--- config.mk ---
export PLATFORM = ihp-sg13g2
export DESIGN_NAME = adt7420_temp_display
export DESIGN_NICKNAME = d
export VERILOG_FILES = /design/src/rtl/temp_disp_pkg.sv /design/src/rtl/bin2bcd_seq.sv /design/src/rtl/adt7420_temp_display.sv
export SDC_FILE = /design/constraint.sdc
export NUM_CORES = 1
export LEC_CHECK = 0
export ABC_CLOCK_PERIOD_IN_PS = 3310
export BUFFER_PORTS_ARGS = -buffer_cell sg13g2_buf_2
export CAP_MARGIN = 25
export CORE_UTILIZATION = 52
export DETAILED_ROUTE_END_ITERATION = 16
export PLACE_DENSITY = 0.74
export SETUP_SLACK_MARGIN = 0.02
export SLEW_MARGIN = 10
export SYNTH_ARGS = -nofsm -noshare
export SYNTH_HDL_FRONTEND = slang
export SYNTH_SLANG_ARGS = --single-unit
--- constraint.sdc ---
create_clock -name clk -period 3.31 [get_ports clk]
set_clock_uncertainty 0.15 [all_clocks]
set_input_delay 0.4965 -clock clk [delete_from_list [all_inputs] [get_ports clk]]
set_output_delay 0.4965 -clock clk [all_outputs]
set_load 0.01 [all_outputs]
--- src/rtl/temp_disp_pkg.sv ---
// Shared types for the ADT7420 temperature display: FSM states, digit codes,
// the active-low 7-segment glyph table and the fraction scale factor.
package temp_disp_pkg;

  typedef enum logic [1:0] {
    ST_IDLE,
    ST_LOAD,
    ST_CONVERT,
    ST_COMMIT
  } state_e;

  // Digit registers hold 0-9 directly; the two codes above 9 are glyph-only.
  localparam logic [3:0] DIG_MINUS = 4'd10;
  localparam logic [3:0] DIG_BLANK = 4'd11;

  // One raw LSB is 0.0625 C, i.e. 625 in units of 0.0001 C.
  localparam int unsigned FRAC_MULT = 625;

  // Segment order {g,f,e,d,c,b,a}, active-low.
  function automatic logic [6:0] seg7_glyph(input logic [3:0] code);
    logic [6:0] g;
    case (code)
      4'd0:      g = 7'h40;
      4'd1:      g = 7'h79;
      4'd2:      g = 7'h24;
      4'd3:      g = 7'h30;
      4'd4:      g = 7'h19;
      4'd5:      g = 7'h12;
      4'd6:      g = 7'h02;
      4'd7:      g = 7'h78;
      4'd8:      g = 7'h00;
      4'd9:      g = 7'h10;
      DIG_MINUS: g = 7'h3F;
      default:   g = 7'h7F;
    endcase
    return g;
  endfunction

endpackage

--- src/rtl/bin2bcd_seq.sv ---
// Iterative double-dabble converter: a start pulse loads the value (performing the
// first shift), then one add-3/shift step per cycle; done holds until the next start.
module bin2bcd_seq #(
  parameter int unsigned W      = 8,
  parameter int unsigned DIGITS = 3
) (
  input  logic                  clk_i,
  input  logic                  rst_i,
  input  logic                  start_i,
  input  logic [W-1:0]          value_i,
  output logic [4*DIGITS-1:0]   bcd_o,
  output logic                  done_o
);

  localparam int unsigned BW = 4 * DIGITS;
  localparam int unsigned CW = $clog2(W + 1);

  logic [BW-1:0]   bcd_q, bcd_d, bcd_adj;
  logic [W-1:0]    bin_q, bin_d;
  logic [BW+W-1:0] shifted;
  logic [CW-1:0]   cnt_q;
  logic            done_q;

  // The BCD field is all zero at load time, so the first step is a bare shift.
  always_comb begin
    bcd_adj = bcd_q;
    for (int unsigned i = 0; i < DIGITS; i++) begin
      if (bcd_q[4*i +: 4] >= 4'd5) begin
        bcd_adj[4*i +: 4] = bcd_q[4*i +: 4] + 4'd3;
      end
    end
    if (start_i) begin
      shifted = {{BW{1'b0}}, value_i} << 1;
    end else begin
      shifted = {bcd_adj, bin_q} << 1;
    end
    bcd_d = shifted[BW+W-1:W];
    bin_d = shifted[W-1:0];
  end

  always_ff @(posedge clk_i) begin
    if (rst_i) begin
      bcd_q  <= '0;
      bin_q  <= '0;
      cnt_q  <= '0;
      done_q <= 1'b0;
    end else if (start_i) begin
      bcd_q  <= bcd_d;
      bin_q  <= bin_d;
      cnt_q  <= CW'(1);
      done_q <= 1'b0;
    end else if (!done_q && cnt_q != '0) begin
      bcd_q <= bcd_d;
      bin_q <= bin_d;
      cnt_q <= cnt_q + CW'(1);
      if (cnt_q == CW'(W - 1)) begin
        done_q <= 1'b1;
      end
    end
  end

  assign bcd_o  = bcd_q;
  assign done_o = done_q;

endmodule

--- src/rtl/adt7420_temp_display.sv ---
// ADT7420 word -> 8-digit 7-seg display (sign, 3 integer, 4 fraction digits), atomic
// digit update and digit scan. rst_n is active-HIGH. Optional alarm: `TEMP_ALARM_EN.
module adt7420_temp_display
  import temp_disp_pkg::*;
#(
  parameter int unsigned SCAN_DIV = 100000,
  parameter int signed   ALARM_HI = 480,
  parameter int signed   ALARM_LO = 464
) (
  input  logic        clk,
  input  logic        rst_n,
  input  logic [15:0] temp_raw,
  output logic [7:0]  an,
  output logic [6:0]  seg,
  output logic        dp,
  output logic        busy,
  output logic        temp_alarm
);

  localparam int unsigned DIV_W = (SCAN_DIV > 1) ? $clog2(SCAN_DIV) : 1;

  state_e      state_q;
  logic [12:0] latched_q;
  logic        first_q;
  logic        busy_q;
  logic        sign_q;
  logic        mag_zero_q;
  logic [3:0]  digit_q [8];

  logic [12:0] raw13_in;
  logic [12:0] mag_in;
  logic [8:0]  int_in;
  logic [13:0] fdec_in;
  logic        conv_start;
  logic [11:0] int_bcd;
  logic [15:0] frac_bcd;
  logic        int_done, frac_done;
  logic [3:0]  hund, tens, ones;
  logic        alarm_lit;
  logic        unused_raw_bits;

  assign unused_raw_bits = ^temp_raw[2:0];

  // Two's-complement magnitude in 13 bits; -4096 maps to 4096 (256.0 C).
  assign raw13_in   = temp_raw[15:3];
  assign mag_in     = raw13_in[12] ? (13'd0 - raw13_in) : raw13_in;
  assign int_in     = mag_in[12:4];
  assign fdec_in    = 14'(mag_in[3:0] * FRAC_MULT);
  assign conv_start = (state_q == ST_LOAD);

  bin2bcd_seq #(.W(9), .DIGITS(3)) u_int_bcd (
    .clk_i   (clk),
    .rst_i   (rst_n),
    .start_i (conv_start),
    .value_i (int_in),
    .bcd_o   (int_bcd),
    .done_o  (int_done)
  );

  bin2bcd_seq #(.W(14), .DIGITS(4)) u_frac_bcd (
    .clk_i   (clk),
    .rst_i   (rst_n),
    .start_i (conv_start),
    .value_i (fdec_in),
    .bcd_o   (frac_bcd),
    .done_o  (frac_done)
  );

  assign hund = int_bcd[11:8];
  assign tens = int_bcd[7:4];
  assign ones = int_bcd[3:0];

  always_ff @(posedge clk) begin
    if (rst_n) begin
      state_q    <= ST_IDLE;
      latched_q  <= '0;
      first_q    <= 1'b1;
      busy_q     <= 1'b0;
      sign_q     <= 1'b0;
      mag_zero_q <= 1'b0;
      for (int unsigned i = 0; i < 8; i++) begin
        digit_q[i] <= DIG_BLANK;
      end
    end else begin
      unique case (state_q)
        ST_IDLE: begin
          if (first_q || raw13_in != latched_q) begin
            state_q <= ST_LOAD;
            busy_q  <= 1'b1;
          end
        end
        ST_LOAD: begin
          latched_q  <= raw13_in;
          first_q    <= 1'b0;
          sign_q     <= raw13_in[12];
          mag_zero_q <= (mag_in == '0);
          state_q    <= ST_CONVERT;
        end
        ST_CONVERT: begin
          if (int_done && frac_done) begin
            state_q <= ST_COMMIT;
          end
        end
        ST_COMMIT: begin
          // All eight digits are written together so the display never tears.
          digit_q[7] <= (sign_q && !mag_zero_q) ? DIG_MINUS : DIG_BLANK;
          digit_q[6] <= (hund == 4'd0) ? DIG_BLANK : hund;
          digit_q[5] <= (hund == 4'd0 && tens == 4'd0) ? DIG_BLANK : tens;
          digit_q[4] <= ones;
          digit_q[3] <= frac_bcd[15:12];
          digit_q[2] <= frac_bcd[11:8];
          digit_q[1] <= frac_bcd[7:4];
          digit_q[0] <= frac_bcd[3:0];
          state_q    <= ST_IDLE;
          busy_q     <= 1'b0;
        end
        default: state_q <= ST_IDLE;
      endcase
    end
  end

  assign busy = busy_q;

`ifdef TEMP_ALARM_EN
  localparam logic signed [12:0] ALARM_HI_S = 13'(ALARM_HI);
  localparam logic signed [12:0] ALARM_LO_S = 13'(ALARM_LO);

  logic signed [12:0] raw13_q;
  logic               alarm_q;

  assign raw13_q = latched_q;

  // Hysteresis band between the two levels holds the previous state.
  always_ff @(posedge clk) begin
    if (rst_n) begin
      alarm_q <= 1'b0;
    end else if (state_q == ST_COMMIT) begin
      if (raw13_q >= ALARM_HI_S) begin
        alarm_q <= 1'b1;
      end else if (raw13_q < ALARM_LO_S) begin
        alarm_q <= 1'b0;
      end
    end
  end

  assign temp_alarm = alarm_q;
  assign alarm_lit  = alarm_q;
`else
  logic [12:0] unused_alarm_cfg;

  assign unused_alarm_cfg = 13'(ALARM_HI) ^ 13'(ALARM_LO);
  assign temp_alarm       = 1'b0;
  assign alarm_lit        = 1'b0;
`endif

  logic [DIV_W-1:0] div_q;
  logic [2:0]       idx_q;
  logic [7:0]       an_q;
  logic [6:0]       seg_q;
  logic             dp_q;

  always_ff @(posedge clk) begin
    if (rst_n) begin
      div_q <= '0;
      idx_q <= '0;
      an_q  <= '1;
      seg_q <= '1;
      dp_q  <= 1'b1;
    end else begin
      if (div_q == DIV_W'(SCAN_DIV - 1)) begin
        div_q <= '0;
        idx_q <= idx_q + 3'd1;
      end else begin
        div_q <= div_q + DIV_W'(1);
      end
      an_q  <= ~(8'd1 << idx_q);
      seg_q <= seg7_glyph(digit_q[idx_q]);
      dp_q  <= ~((idx_q == 3'd4) || (alarm_lit && idx_q == 3'd0));
    end
  end

  assign an  = an_q;
  assign seg = seg_q;
  assign dp  = dp_q;

endmodule
--- ihp-sg13g2_excerpts/config.mk ---
# Some lines of ihp-sg13g2/config.mk
# A value set with ?= is a default, which the design's own settings replace.
export DONT_USE_CELLS += \
sg13g2_lgcp_1 \
sg13g2_sighold \
sg13g2_slgcp_1 \
sg13g2_dfrbp_2
export IO_PLACER_V ?= Metal2
export IO_PLACER_H ?= Metal3
export MIN_ROUTING_LAYER    ?= Metal2
export MAX_ROUTING_LAYER    ?= Metal5
--- ihp-sg13g2_excerpts/tech.lef ---
# Some lines of ihp-sg13g2/lef/sg13g2_tech.lef
LAYER Metal2
  TYPE ROUTING ;
  DIRECTION VERTICAL ;
  PITCH 0.48 ;
  WIDTH 0.20 ;
END Metal2
LAYER Metal3
  TYPE ROUTING ;
  DIRECTION HORIZONTAL ;
  PITCH 0.42 ;
  WIDTH 0.20 ;
END Metal3
LAYER Metal4
  TYPE ROUTING ;
  DIRECTION VERTICAL ;
  PITCH 0.48 ;
  WIDTH 0.20 ;
END Metal4
LAYER Metal5
  TYPE ROUTING ;
  DIRECTION HORIZONTAL ;
  PITCH 0.42 ;
  WIDTH 0.20 ;
END Metal5
# Some lines of ihp-sg13g2/lef/sg13g2_stdcell.lef
SITE CoreSite
  CLASS CORE ;
  SIZE 0.48 BY 3.78 ;
END CoreSite
--- ihp-sg13g2_excerpts/setRC.tcl ---
# Some lines of ihp-sg13g2/setRC.tcl
# Resistance in kohm and capacitance in pF, per um of wire. Final timing uses extracted values instead.
set_layer_rc -layer Metal2 -resistance 2.53519E-03 -capacitance 1.69121E-04
set_layer_rc -layer Metal3 -resistance 1.54329E-03 -capacitance 1.82832E-04
set_layer_rc -layer Metal4 -resistance 6.31424E-04 -capacitance 1.66454E-04
set_layer_rc -layer Metal5 -resistance 6.84051E-04 -capacitance 8.57431E-05
set_wire_rc -signal -resistance 2.07259E-03 -capacitance 1.73072E-04
set_wire_rc -clock -resistance 2.48603E-03 -capacitance 1.44812E-04
--- ihp-sg13g2_excerpts/cells.lib ---
/* Parts of the Liberty data used for synthesis and timing (excerpt, values as in the source).
   Cells: for some kinds of gate, the type with the most total area after synthesis of run 1. It
   also covers part of the worst setup path after synthesis of run 1. Delay tables are given for
   some arcs of that path, cut to the rows and columns near its slews and loads. The other tables
   are samples, cut to their first index points. Everything else is left out. */
/* ihp-sg13g2/lib/sg13g2_stdcell_typ_1p20V_25C.lib */
library (sg13g2_stdcell_typ_1p20V_25C) {
  delay_model : table_lookup;
  capacitive_load_unit (1,pf);
  leakage_power_unit : "1pW";
  time_unit : "1ns";
  voltage_unit : "1V";
  nom_temperature : 25;
  nom_voltage : 1.2;
  operating_conditions (sg13g2_stdcell_typ_1p20V_25C) {
    process : 1;
    temperature : 25;
    voltage : 1.2;
  }
  power_lut_template (POWER_7x7ds1) {
    variable_1 : input_transition_time;
    variable_2 : total_output_net_capacitance;
  }
  lu_table_template (TIMING_DELAY_7x7ds1) {
    variable_1 : input_net_transition;
    variable_2 : total_output_net_capacitance;
  }
  power_lut_template (passive_POWER_7x1ds1) {
    variable_1 : input_transition_time;
  }
  cell (sg13g2_a21oi_1) {
    area : 9.072;
    cell_leakage_power : 114.477;
    pin (Y) {
      direction : "output";
      function : "!((A1*A2)+B1)";
      max_capacitance : 0.3;
      timing () {
        related_pin : "A2";
        timing_sense : negative_unate;
        timing_type : combinational;
        cell_rise (TIMING_DELAY_7x7ds1) {
          index_1 ("0.0186, 0.0966");
          index_2 ("0.001, 0.0234, 0.039");
          values ( \
            "0.0549455, 0.186451, 0.276798", \
            "0.0831245, 0.219637, 0.310125" \
          );
        }
      }
      internal_power () {
        related_pin : "B1";
        rise_power (POWER_7x7ds1) {
          index_1 ("0.0186, 0.0966, 0.174");
          index_2 ("0.001, 0.0234");
          values ( \
            "0.00220478, 0.00264468", \
            "0.00214634, 0.00240001", \
            "0.00229774, 0.00232475" \
          );
        }
      }
    }
    pin (A1) {
      direction : "input";
      capacitance : 0.00301392;
    }
    pin (A2) {
      direction : "input";
      capacitance : 0.00304949;
    }
    pin (B1) {
      direction : "input";
      capacitance : 0.00287829;
    }
  }
  cell (sg13g2_buf_4) {
    area : 14.5152;
    pin (X) {
      direction : "output";
      function : "A";
      max_capacitance : 1.2;
      timing () {
        related_pin : "A";
        timing_sense : positive_unate;
        timing_type : combinational;
        cell_fall (TIMING_DELAY_7x7ds1) {
          index_1 ("0.0186, 0.0966, 0.174");
          index_2 ("0.001, 0.0936, 0.156");
          values ( \
            "0.0624446, 0.126646, 0.162059", \
            "0.0998451, 0.165055, 0.200625", \
            "0.124525, 0.191821, 0.227359" \
          );
        }
      }
    }
    pin (A) {
      direction : "input";
      capacitance : 0.00370215;
    }
  }
  cell (sg13g2_dfrbpq_1) {
    area : 48.9888;
    cell_leakage_power : 510.516;
    pin (Q) {
      direction : "output";
      function : "IQ";
      max_capacitance : 0.3;
    }
    pin (CLK) {
      direction : "input";
      capacitance : 0.00276968;
      internal_power () {
        rise_power (passive_POWER_7x1ds1) {
          index_1 ("0.0186, 0.0966, 0.174");
          values ( \
            "0.0110468, 0.0106605, 0.0106869" \
          );
        }
      }
    }
    pin (D) {
      direction : "input";
      capacitance : 0.00141962;
    }
    pin (RESET_B) {
      direction : "input";
      capacitance : 0.00508666;
    }
    ff (IQ,IQN) {
      clear : "RESET_B'";
      clocked_on : "CLK";
      next_state : "D";
    }
  }
  cell (sg13g2_nand3_1) {
    area : 9.072;
    pin (Y) {
      direction : "output";
      function : "!(A*B*C)";
      max_capacitance : 0.3;
      timing () {
        related_pin : "C";
        timing_sense : negative_unate;
        timing_type : combinational;
        cell_fall (TIMING_DELAY_7x7ds1) {
          index_1 ("0.0966, 0.174");
          index_2 ("0.001, 0.0234");
          values ( \
            "0.0828929, 0.223763", \
            "0.099889, 0.250183" \
          );
        }
      }
    }
    pin (A) {
      direction : "input";
      capacitance : 0.00287977;
    }
    pin (B) {
      direction : "input";
      capacitance : 0.00300949;
    }
    pin (C) {
      direction : "input";
      capacitance : 0.00297917;
    }
  }
  cell (sg13g2_nor2_1) {
    area : 7.2576;
    cell_leakage_power : 82.9235;
    pin (Y) {
      direction : "output";
      function : "!(A+B)";
      max_capacitance : 0.3;
    }
    pin (A) {
      direction : "input";
      capacitance : 0.00304068;
    }
    pin (B) {
      direction : "input";
      capacitance : 0.00291906;
    }
  }
  cell (sg13g2_nor3_1) {
    area : 9.072;
    pin (Y) {
      direction : "output";
      function : "!(A+B+C)";
      max_capacitance : 0.3;
      timing () {
        related_pin : "C";
        timing_sense : negative_unate;
        timing_type : combinational;
        cell_rise (TIMING_DELAY_7x7ds1) {
          index_1 ("0.0186, 0.0966");
          index_2 ("0.001, 0.0234");
          values ( \
            "0.05497, 0.255903", \
            "0.079928, 0.28532" \
          );
        }
      }
    }
    pin (A) {
      direction : "input";
      capacitance : 0.00301098;
    }
    pin (B) {
      direction : "input";
      capacitance : 0.00302226;
    }
    pin (C) {
      direction : "input";
      capacitance : 0.00289876;
    }
  }
  cell (sg13g2_or3_1) {
    area : 12.7008;
    pin (X) {
      direction : "output";
      function : "(A+B+C)";
      max_capacitance : 0.3;
      timing () {
        related_pin : "C";
        timing_sense : positive_unate;
        timing_type : combinational;
        cell_fall (TIMING_DELAY_7x7ds1) {
          index_1 ("0.0966, 0.174, 0.3294");
          index_2 ("0.001, 0.0234");
          values ( \
            "0.141305, 0.216676", \
            "0.164365, 0.241043", \
            "0.199386, 0.278259" \
          );
        }
      }
    }
    pin (A) {
      direction : "input";
      capacitance : 0.00259423;
    }
    pin (B) {
      direction : "input";
      capacitance : 0.00252763;
    }
    pin (C) {
      direction : "input";
      capacitance : 0.00240308;
    }
  }
  cell (sg13g2_xnor2_1) {
    area : 14.5152;
    cell_leakage_power : 194.767;
    pin (Y) {
      direction : "output";
      function : "!(A^B)";
      max_capacitance : 0.3;
    }
    pin (A) {
      direction : "input";
      capacitance : 0.00562179;
    }
    pin (B) {
      direction : "input";
      capacitance : 0.00508831;
    }
  }
}
; Word level (Yosys, flattened, before mapping)
; Memories as Yosys holds them, arrays and structs flattened. A register that Yosys moved wholly into a read port is not among the register bits.
; Cells that the tools add are included.
[totals]
mem_count = 2
ramBits = 32
wordCells = 132
romBits = 112
output_inout_bits = 18
ff_bits = 109
[classes]
magnitude_cmp = 7
multipliers = 1
reduce_logical = 24
bitwise_logic = 10
muxes = 45
add_sub_neg = 12
eq_ne = 10
shifts = 1
[memory_table]
columns = memory, depth, word_bits, read_ports, rd_ports_with_merged_regs, write_ports, line_no
row1 = (no name shown), 16, 7, 1, 1, 0, temp_disp_pkg.sv:22  ; case (code)
row2 = digit_q, 8, 4, 1, 1, 8, adt7420_temp_display.sv:28  ; logic [3:0] digit_q [8];
[ops]
columns = cell, n
row1 = two-way mux 4 bit, 15
row2 = two-way mux 16 bit, 2
row3 = two-way mux 30 bit, 1
row4 = >= comparator 4 x 3 -> 1 bit (second input constant), 7
row5 = two-way mux 14 bit, 2
row6 = two-way mux 12 bit, 2
row7 = two-way mux 21 bit, 1
row8 = adder 4 x 2 -> 4 bit (second input constant), 5
row9 = two-way mux 9 bit, 2
row10 = adder 17 x 1 -> 17 bit (second input constant), 1
row11 = == test 17 bit (second input constant), 1
row12 = multiplier 4 x 10 -> 14 bit (second input constant), 1
row13 = zero test 13 bit, 1
row14 = two-way mux 13 bit, 1
row15 = != test 13 bit, 1
row16 = subtractor 1 x 13 -> 13 bit (first input constant), 1
row17 = two-way mux 3 bit, 4
row18 = two-way mux 1 bit, 11
row19 = adder 4 x 1 -> 4 bit (second input constant), 2
row20 = == test 4 bit (second input constant), 2
row21 = zero test 4 bit, 2
row22 = NOT 8 bit, 1
row23 = OR 1 bit, 8
row24 = one-hot mux 2 bit (4 select lines), 1
row25 = 18 further kinds, 35

; Logic depth before layout (Yosys ltp)
; Gate-level depths: netlist of run 1.
[logic_depth]
depth_word = 6
mapped_depth = 9

; Cells and area by module
; A second synthesis of run 1 with hierarchy kept.
[unflattened]
cells_unflattened = 847
area_unflattened_um2 = 14065.5
[modules_own_cells]
columns = module, cells_each, seq_area_each_um2, n_inst, area_per_inst_um2
row1 = adt7420_temp_display, 493, 4164.0, 1, 8045.7
row2 = bin2bcd_seq at u_frac_bcd, 206, 1665.6, 1, 3519.7
row3 = bin2bcd_seq at u_int_bcd, 148, 1224.7, 1, 2500.1

; Worst setup path after synthesis of run 1
; No wires, ideal clock.
[synth_timing]
kind = input -> register
startpoint = input port temp_raw[3]
endpoint = register u_int_bcd.bcd_q[0] (netlist: u_int_bcd.bcd_o[0])
stages = 7
t_required_ps = 3034
path_slack_ps = 1673
arrival_ps = 1360
path_cell_list = buf_4 > nor4_2 > nand4_1 > or3_1 > nor3_1 > nand3_1 > a21oi_1
[synth_via]
elab_chain_cells = 5
[synth_rtl]
columns = element, line_no
row1 = start: declaration, adt7420_temp_display.sv:12  ; input logic [15:0] temp_raw,
row2 = subtractor 1 x 13 -> 13 bit *, adt7420_temp_display.sv:46  ; assign mag_in = raw13_in[12] ? (13'd0 - raw13_in) : raw13_in;
row3 = two-way mux 13 bit *, adt7420_temp_display.sv:46
row4 = two-way mux 21 bit *, bin2bcd_seq.sv:32  ; if (start_i) begin
row5 = two-way mux 12 bit, bin2bcd_seq.sv:52  ; end else if (!done_q && cnt_q != '0) begin
row6 = two-way mux 12 bit *, bin2bcd_seq.sv:47  ; end else if (start_i) begin
row7 = end signal: assignment, bin2bcd_seq.sv:43  ; bcd_q <= '0;
row8 = end signal: assignment, bin2bcd_seq.sv:48  ; bcd_q <= bcd_d;
row9 = end signal: assignment, bin2bcd_seq.sv:53  ; bcd_q <= bcd_d;
row10 = end: declaration, bin2bcd_seq.sv:18  ; logic [BW-1:0] bcd_q, bcd_d, bcd_adj;
; Every way passes the cells marked *; elsewhere a longest branch is shown, timed or not. The select of a mux whose other input is x is not followed.
; A chain may end at the register's enable or synchronous reset.

; Use of the excerpt's cells after synthesis of run 1
[synth_cells_by_type]
columns = cell_type, n, area_um2
row1 = dfrbpq_1, 144, 7054.4
row2 = a21oi_1, 74, 671.3
row3 = nor2_1, 91, 660.4
row4 = xnor2_1, 35, 508.0
row5 = nand3_1, 26, 235.9
row6 = nor3_1, 17, 154.2
row7 = buf_4, 4, 58.1
row8 = or3_1, 3, 38.1
row9 = other types (27), 456, 4363.7
row10 = all cells, 850, 13744.2

; Slew, load and delay along the worst setup path after synthesis of run 1
; No wires, ideal clock.
[synth_launch]
kind = input -> register
input_arrival_ns = 0.4965
[synth_arcs]
columns = cell_type, arc, edge_in_out, in_slew_ns, load_pF, cell_delay_ns
row1 = buf_4, A -> X, fall -> fall, 0.0000, 0.0326, 0.0753
row2 = nor4_2, A -> Y, fall -> rise, 0.0388, 0.0062, 0.1493
row3 = nand4_1, C -> Y, rise -> fall, 0.1178, 0.0083, 0.1700
row4 = or3_1, C -> X, fall -> fall, 0.1326, 0.0088, 0.1786
row5 = nor3_1, C -> Y, fall -> rise, 0.0531, 0.0063, 0.1138
row6 = nand3_1, C -> Y, rise -> fall, 0.1212, 0.0030, 0.1012
row7 = a21oi_1, A2 -> Y, fall -> rise, 0.0694, 0.0014, 0.0758
[synth_capture]
arrival_ns = 1.3605
t_required_ns = 3.0337
path_slack_ns = 1.6732

==> results of run 1 <==
routing by layer:
metal	up-vias	wire length, um	track usage, %
Metal5	-	12	0
Metal4	2	239	0
Metal3	64	8730	10.9
Metal2	2563	12000	19.2
Metal1	3295	-	-
registers in the layout, summed over array words and instances, names as in the netlist, named ones only:
name               cells
an                     8
busy                   1
digit_q               29
div_q                 17
first_q                1
idx_q                  3
latched_q             13
mag_zero_q             1
seg                    7
state_q                2
u_frac_bcd.bcd_o      16
u_frac_bcd.bin_q      13
u_frac_bcd.cnt_q       4
u_frac_bcd.done_o      1
u_int_bcd.bcd_o       12
u_int_bcd.bin_q        8
u_int_bcd.cnt_q        4
u_int_bcd.done_o       1
final timing paths:
path	depth (start not counted)	to	start
setup / recovery	8	seg[3]	flop
hold / removal	2	digit_q[3][1]	digit_q[3][1]
setup reg to reg	8	seg[3]	flop
hold reg to reg	2	digit_q[3][1]	digit_q[3][1]
stage by stage:
| step | power [mW] | cells |
|---|---|---|
| finish | 5.03 | 1081 |
| global route | 5.20 | 1081 |
| floorplan | 2.87 | 993 |
| detailed placement | 2.97 | 1016 |
| global placement | 2.96 | 1016 |
| CTS | 5.05 | 1081 |
power groups by stage:
stage	clock network (mW)	registers [mW]	logic, mW
after floorplan	0	2.50	0.369
after global placement	0	2.53	0.430
after detailed placement	0	2.53	0.437
after CTS	2.09	2.51	0.441
after global routing	2.18	2.52	0.499
final	2.07	2.51	0.442
tightest hold or removal path, cell delays in order, from the launching register on:
cell and delay (ps):
dfrbpq_1 170, inv_1 30, a22oi_1 50
synth_stat cells:
library cell    n
dfrbpq_1      144
nor2_1         91
a21oi_1        74
nand2_1        69
inv_1          62
buf_1          59
o21ai_1        50
a22oi_1        46
xnor2_1        35
nand3_1        26
xor2_1         26
mux2_1         21
and2_1         17
nor3_1         17
or2_1          17
a221oi_1       16
nor2b_1        14
buf_2          10
nand2b_1       10
nor4_1         10
nand4_1         8
a21o_1          5
buf_4           4
nand3b_1        3
or3_1           3
and3_1          2
mux4_1          2
nor4_2          2
and4_1          1
buf_8           1
nor2_2          1
nor3_2          1
or4_1           1
tiehi           1
tielo           1
final cells by class:
| cell class | count | area (sq um) |
|---|---|---|
| Clock buffer | 49 | 1500 |
| Tie cell | 145 | 1050 |
| Sequential cell | 144 | 7050 |
| Timing Repair Buffer | 97 | 760 |
| Fill cell | 1331 | 9220 |
| Clock inverter | 16 | 87.1 |
| Multi-Input combinational cell | 568 | 5740 |
| Inverter | 62 | 337 |
cell families after synthesis:
group | Yosys count | synth area share, %
flip-flops | 144 | 51.3
XOR/XNOR | 61 | 6.44
multiplexers | 23 | 3.33
AO/OA/AOI/OAI | 191 | 14.0
buffers and inverters | 136 | 6.83
other | 2 | 0.106
AND/OR/NAND/NOR | 293 | 18.0
==> impl_metrics.ini, run 1 <==
[outcome]
outcome = finished with violations
violations = max-fanout violations

[global_routing]
grt_usage_pct = 7.31
grt_antenna_before_repair = 0
grt_pass1_vias = 5924
grt_pass1_wl_mm = 34.6
grt_overflow = 0
grt_max_degree = 17

[setup_path]
worstSetupStartpointType = flop
cp_slowest_cell = buf_1
critPathTopFamily = compound AO/OA/AOI/OAI gates
cp.buffers_inverters = 2
cp.required_ps = 3410
cp_cell_sequence = buf_1, mux2_1, a22oi_1, a221oi_1, buf_1, or2_1, a221oi_1, nand2b_1
critical-path-max-stage-delay_ps = 220
rrSetupSlack_ps = 1600
cp.arrival_ps = 1810
setup.worst_path.end_class = flop
cp_max_fo = 8
crit_type = reg2reg

[yosys]
synth-seq-cells = 144
synth_area_leader_cell = dfrbpq_1
ys_warn_count = 1
syn-cell-area_sq_um = 13700
syn_area_per_cell_sq_um = 16.2
synthTopCellsByArea = dfrbpq_1 51%, a21oi_1 4.9%, nor2_1 4.8%, xnor2_1 3.7%, nand2_1 3.6%
ys_seq_area_share_pct = 51.3
synth_cells = 850
synth_top_area_share_pct = 51.3
synthDistinctLibCells = 35

[cts]
clk_pin_slew_ps = 30
cts_hold_buf = 0
numCtsBuffers = 49
cts_tree = done
cts_buffer_depth = 3
cts_max_level = 5
cts_setup_buffers = 0
cts_resized = 0
clock_tree.root_cell = buf_8
cts_sinks = 144
clkLatencyLatePin_ps = 370

[power_and_ir_drop]
ir_drop_v = 0.00715
p_switching_uw = 955
p_sw_share_pct = 19.0
cellLeakagePower_nw = 665
share_seq_of_total_power_pct = 50.0
combPwrFrac_pct = 8.8
p_int_mw = 4.07
clkPwrFrac_pct = 41.2
p_per_area_nw_per_um2 = 304

[routing]
dr.pass1.iters = 4
final_antenna_net_count = 0
wl_mm = 21.0
drt-vias-per-instance = 5.48
vias = 5924
drt-initial-drc-count = 258
routedWlPerCell_um = 19.4
drc_errors = 0

[timing]
maxSlewViolCount = 0
hold_viol_final = 0
final-setup-viol-count = 0
drv_fanout = 1
max_freq_mhz = 585
setup-tns-final_ps = 0
worst_slack_ps = 1600
worst_pin_slew_ps = 323
hold_ws_ps = 148
relSlewSlack_pct = 87.1
period_share_pct = 51.6
rsz0062_at_grt = no
period_needed_ps = 1710

[place]
gp_congestion = 0.467
place_area_sq_um = 14900
dp_slack_ps = 1310
portBuffers = 31
dp_hpwl_mm = 15.1

[job]
maxCapViolCount = 0

[floorplan]
start_util_pct = 53.4
placeableCoreArea_sq_um = 25800
dieArea_sq_um = 39000
ios = 36
die_h_um = 198
die_w_um = 198
num_rows = 42
n_tap_cell = 0

[finish]
antenna_cells = 0
drive_above_1_share_pct = 7.77
synthToLayoutAreaGrowth_pct = 20.3
final_cell_mix = 144 x dfrbpq_1, 144 x tiehi, 91 x nor2_1
finalNetCount = 1085
final_util_pct = 64.2
design_area_sq_um = 16500

[hold_path]
worstHoldPathType = reg2reg
(Power assumes the default switching activity.)
==> inputs of run 2 (changes only) <==
ABC_AREA = 1   (was unset)
ABC_CLOCK_PERIOD_IN_PS = 1500   (was 3310)
PLACE_DENSITY = 0.78   (was 0.74)
clock period = 1.5 ns   (was 3.31 ns; I/O delays follow)
==> run 2 against run 1 <==
The flow still finishes with violations (max-fanout violations). Sequential share of layout area fell by 0.71 points. Critical path type unchanged. Cell count rose by 9.4%. Highest routed layer is now Metal4. Clock power rose by 120%. Routed wire length rose by 7.8%. Largest cell class unchanged. Power rose by 120%. Fmax rose by 17%. Hold slack got worse by 120 ps. Setup slack got worse by 1600 ps. Synthesized area fell by 4.5%.
==> impl_metrics.ini, run 2 <==
[cts]
clkLatencyLatePin_ps = 370
clk_pin_slew_ps = 20
cts_max_level = 5
numCtsBuffers = 49
clock_tree.root_cell = buf_8
cts_tree = done
cts_buffer_depth = 3
cts_sinks = 144

[global_routing]
grt_pass1_vias = 6369
grt_max_degree = 17
grt_antenna_before_repair = 0
grt_pass1_wl_mm = 37.2
grt_overflow = 0
grt_usage_pct = 8.25

[yosys]
ys_seq_area_share_pct = 53.7
syn-cell-area_sq_um = 13100
synth_cells = 874
synthDistinctLibCells = 30
synthTopCellsByArea = dfrbpq_1 54%, a21oi_1 7.2%, nand2_1 6.0%, inv_1 5.6%, nor2_1 5.0%
syn_area_per_cell_sq_um = 15.0
yosys.cell_count.top_type = dfrbpq_1
synth-seq-cells = 144
synth_top_area_share_pct = 53.7
synth_area_leader_cell = dfrbpq_1
ys.flop_type = dfrbpq_1
synthTopCellsByCount = 144 x dfrbpq_1, 135 x inv_1, 108 x nand2_1
ys_warn_count = 1

[finish]
top_register = digit_q
fillers = 1167
finalNetCount = 1187
largest_register_ffs = 29
fin_cells = 1183
multi_input_area_sq_um = 5090
design_area_sq_um = 16800
drive_above_1_share_pct = 12.5
synthToLayoutAreaGrowth_pct = 28.3
final_util_pct = 68.6
final_cell_mix = 144 x inv_1, 144 x tiehi, 138 x dfrbpq_1
antenna_cells = 0
seqCellArea_sq_um = 7070

[setup_path]
cp_slowest_cell = dfrbpq_2
worstSetupStartpointType = flop
cp_common_cell = nor3_2
cp.buffers_inverters = 1
cp.required_ps = 1590
crit_type = reg2reg
cp_cell_sequence = nand2_2, nor3_2, nand4_1, nor3_2, inv_2, nor3_2, nand2_2, nor3_2, nor2_1, nor3_2
cp.arrival_ps = 1540
critical-path-max-stage-delay_ps = 190
cp_max_fo = 4
setup.worst_path.end_class = flop
critPathTopFamily = simple AND/OR/NAND/NOR gates

[routing]
dr_wl_metal4_um = 956
wl_mm = 22.6
metal2Wirelength_mm = 12.3
final_antenna_net_count = 0
drc_errors = 0
routed-wl-metal3_mm = 9.36
drt-vias-per-instance = 5.44
vias = 6441
drt-initial-drc-count = 376
routedWlPerCell_um = 19.1
dr.pass1.iters = 7
highest_layer = Metal4

[floorplan]
dieArea_sq_um = 37600
die_w_um = 194
start_util_pct = 53.5
die_h_um = 194
n_tap_cell = 0
ios = 36
placeableCoreArea_sq_um = 24500
num_rows = 41

[power_and_ir_drop]
p_per_area_nw_per_um2 = 662
ir_drop_v = 0.0145
cellLeakagePower_nw = 586
power.total_mw = 11.1

[timing]
drv_fanout = 1
hold_viol_final = 0
final-setup-viol-count = 0
worst_pin_slew_ps = 229
rsz0062_at_grt = yes
period_needed_ps = 1460
setup-tns-final_ps = 0
relSlewSlack_pct = 90.9
maxSlewViolCount = 0
period_share_pct = 97.1
max_freq_mhz = 687

[place]
gp_congestion = 0.475
portBuffers = 31
place_area_sq_um = 14800
dp_hpwl_mm = 16.6
dp_cells = 1088

[hold_path]
worstHoldPathType = in2reg

[outcome]
violations = max-fanout violations
outcome = finished with violations

[job]
maxCapViolCount = 0
## run 2: final timing paths
kind                  endpoint  cells after the start  slack (ps)        start
hold / removal    latched_q[1]                      4          30  temp_raw[4]
setup reg to reg     div_q[14]                     10          40     div_q[0]
hold reg to reg           busy                      2         130         busy
setup / recovery     div_q[14]                     10          40     div_q[0]
## run 2: layout make-up
| type | instances | share of cell area, % |
|---|---|---|
| clock inverter | 16 | 0.517 |
| clock buffer | 49 | 8.93 |
| sequential | 144 | 42.0 |
| tie | 145 | 6.25 |
| inverter | 138 | 4.65 |
| timing repair buffer | 139 | 7.48 |
| multi-input combinational | 552 | 30.2 |
## run 2: routing by layer
metal / global-route usage, % / vias up
Metal5: 0 / -
Metal4: 0.154 / 0
Metal3: 12.4 / 174
Metal2: 21.4 / 2791
Metal1: - / 3476
## run 2: worst reg2reg max path: stages (launching register included)
cell	delay (ps)
dfrbpq_2	190
nand2_2	70
nor3_2	110
nand4_1	160
nor3_2	170
inv_2	60
nor3_2	90
nand2_2	100
nor3_2	110
nor2_1	60
nor3_2	60
## run 2: cells by family after synthesis
group           count (synthesis)  share of synthesized area, %
mux                             1                         0.138
simple gates                  302                          19.0
buf+inv                       176                          7.99
other cells                     2                         0.111
compound gates                232                          17.1
xor+xnor                       17                          1.88
flops                         144                          53.7
## run 2: per-stage QoR
stage	worst slack (ps)	hold WS, ps
4_1_cts	-20.8	20.8
6_report	43.9	30.7
3_5_place_dp	-48.4	128
5_1_grt	-66.2	37.0
2_1_floorplan	22.9	108
3_3_place_gp	-1.21	123
## run 2: report_power, final
part           internal [mW]  switching (mW)
Clock                   3.19            1.35
Combinational          0.386           0.667
Sequential              5.44           0.104
## run 2: timing repair
action,CTS,global route
pin swaps,7,19
resized for setup,4,41
setup endpoints to repair,9,45
endpoints found under the hold margin,16,0
setup buffers,5,15
hold buffers,11,0
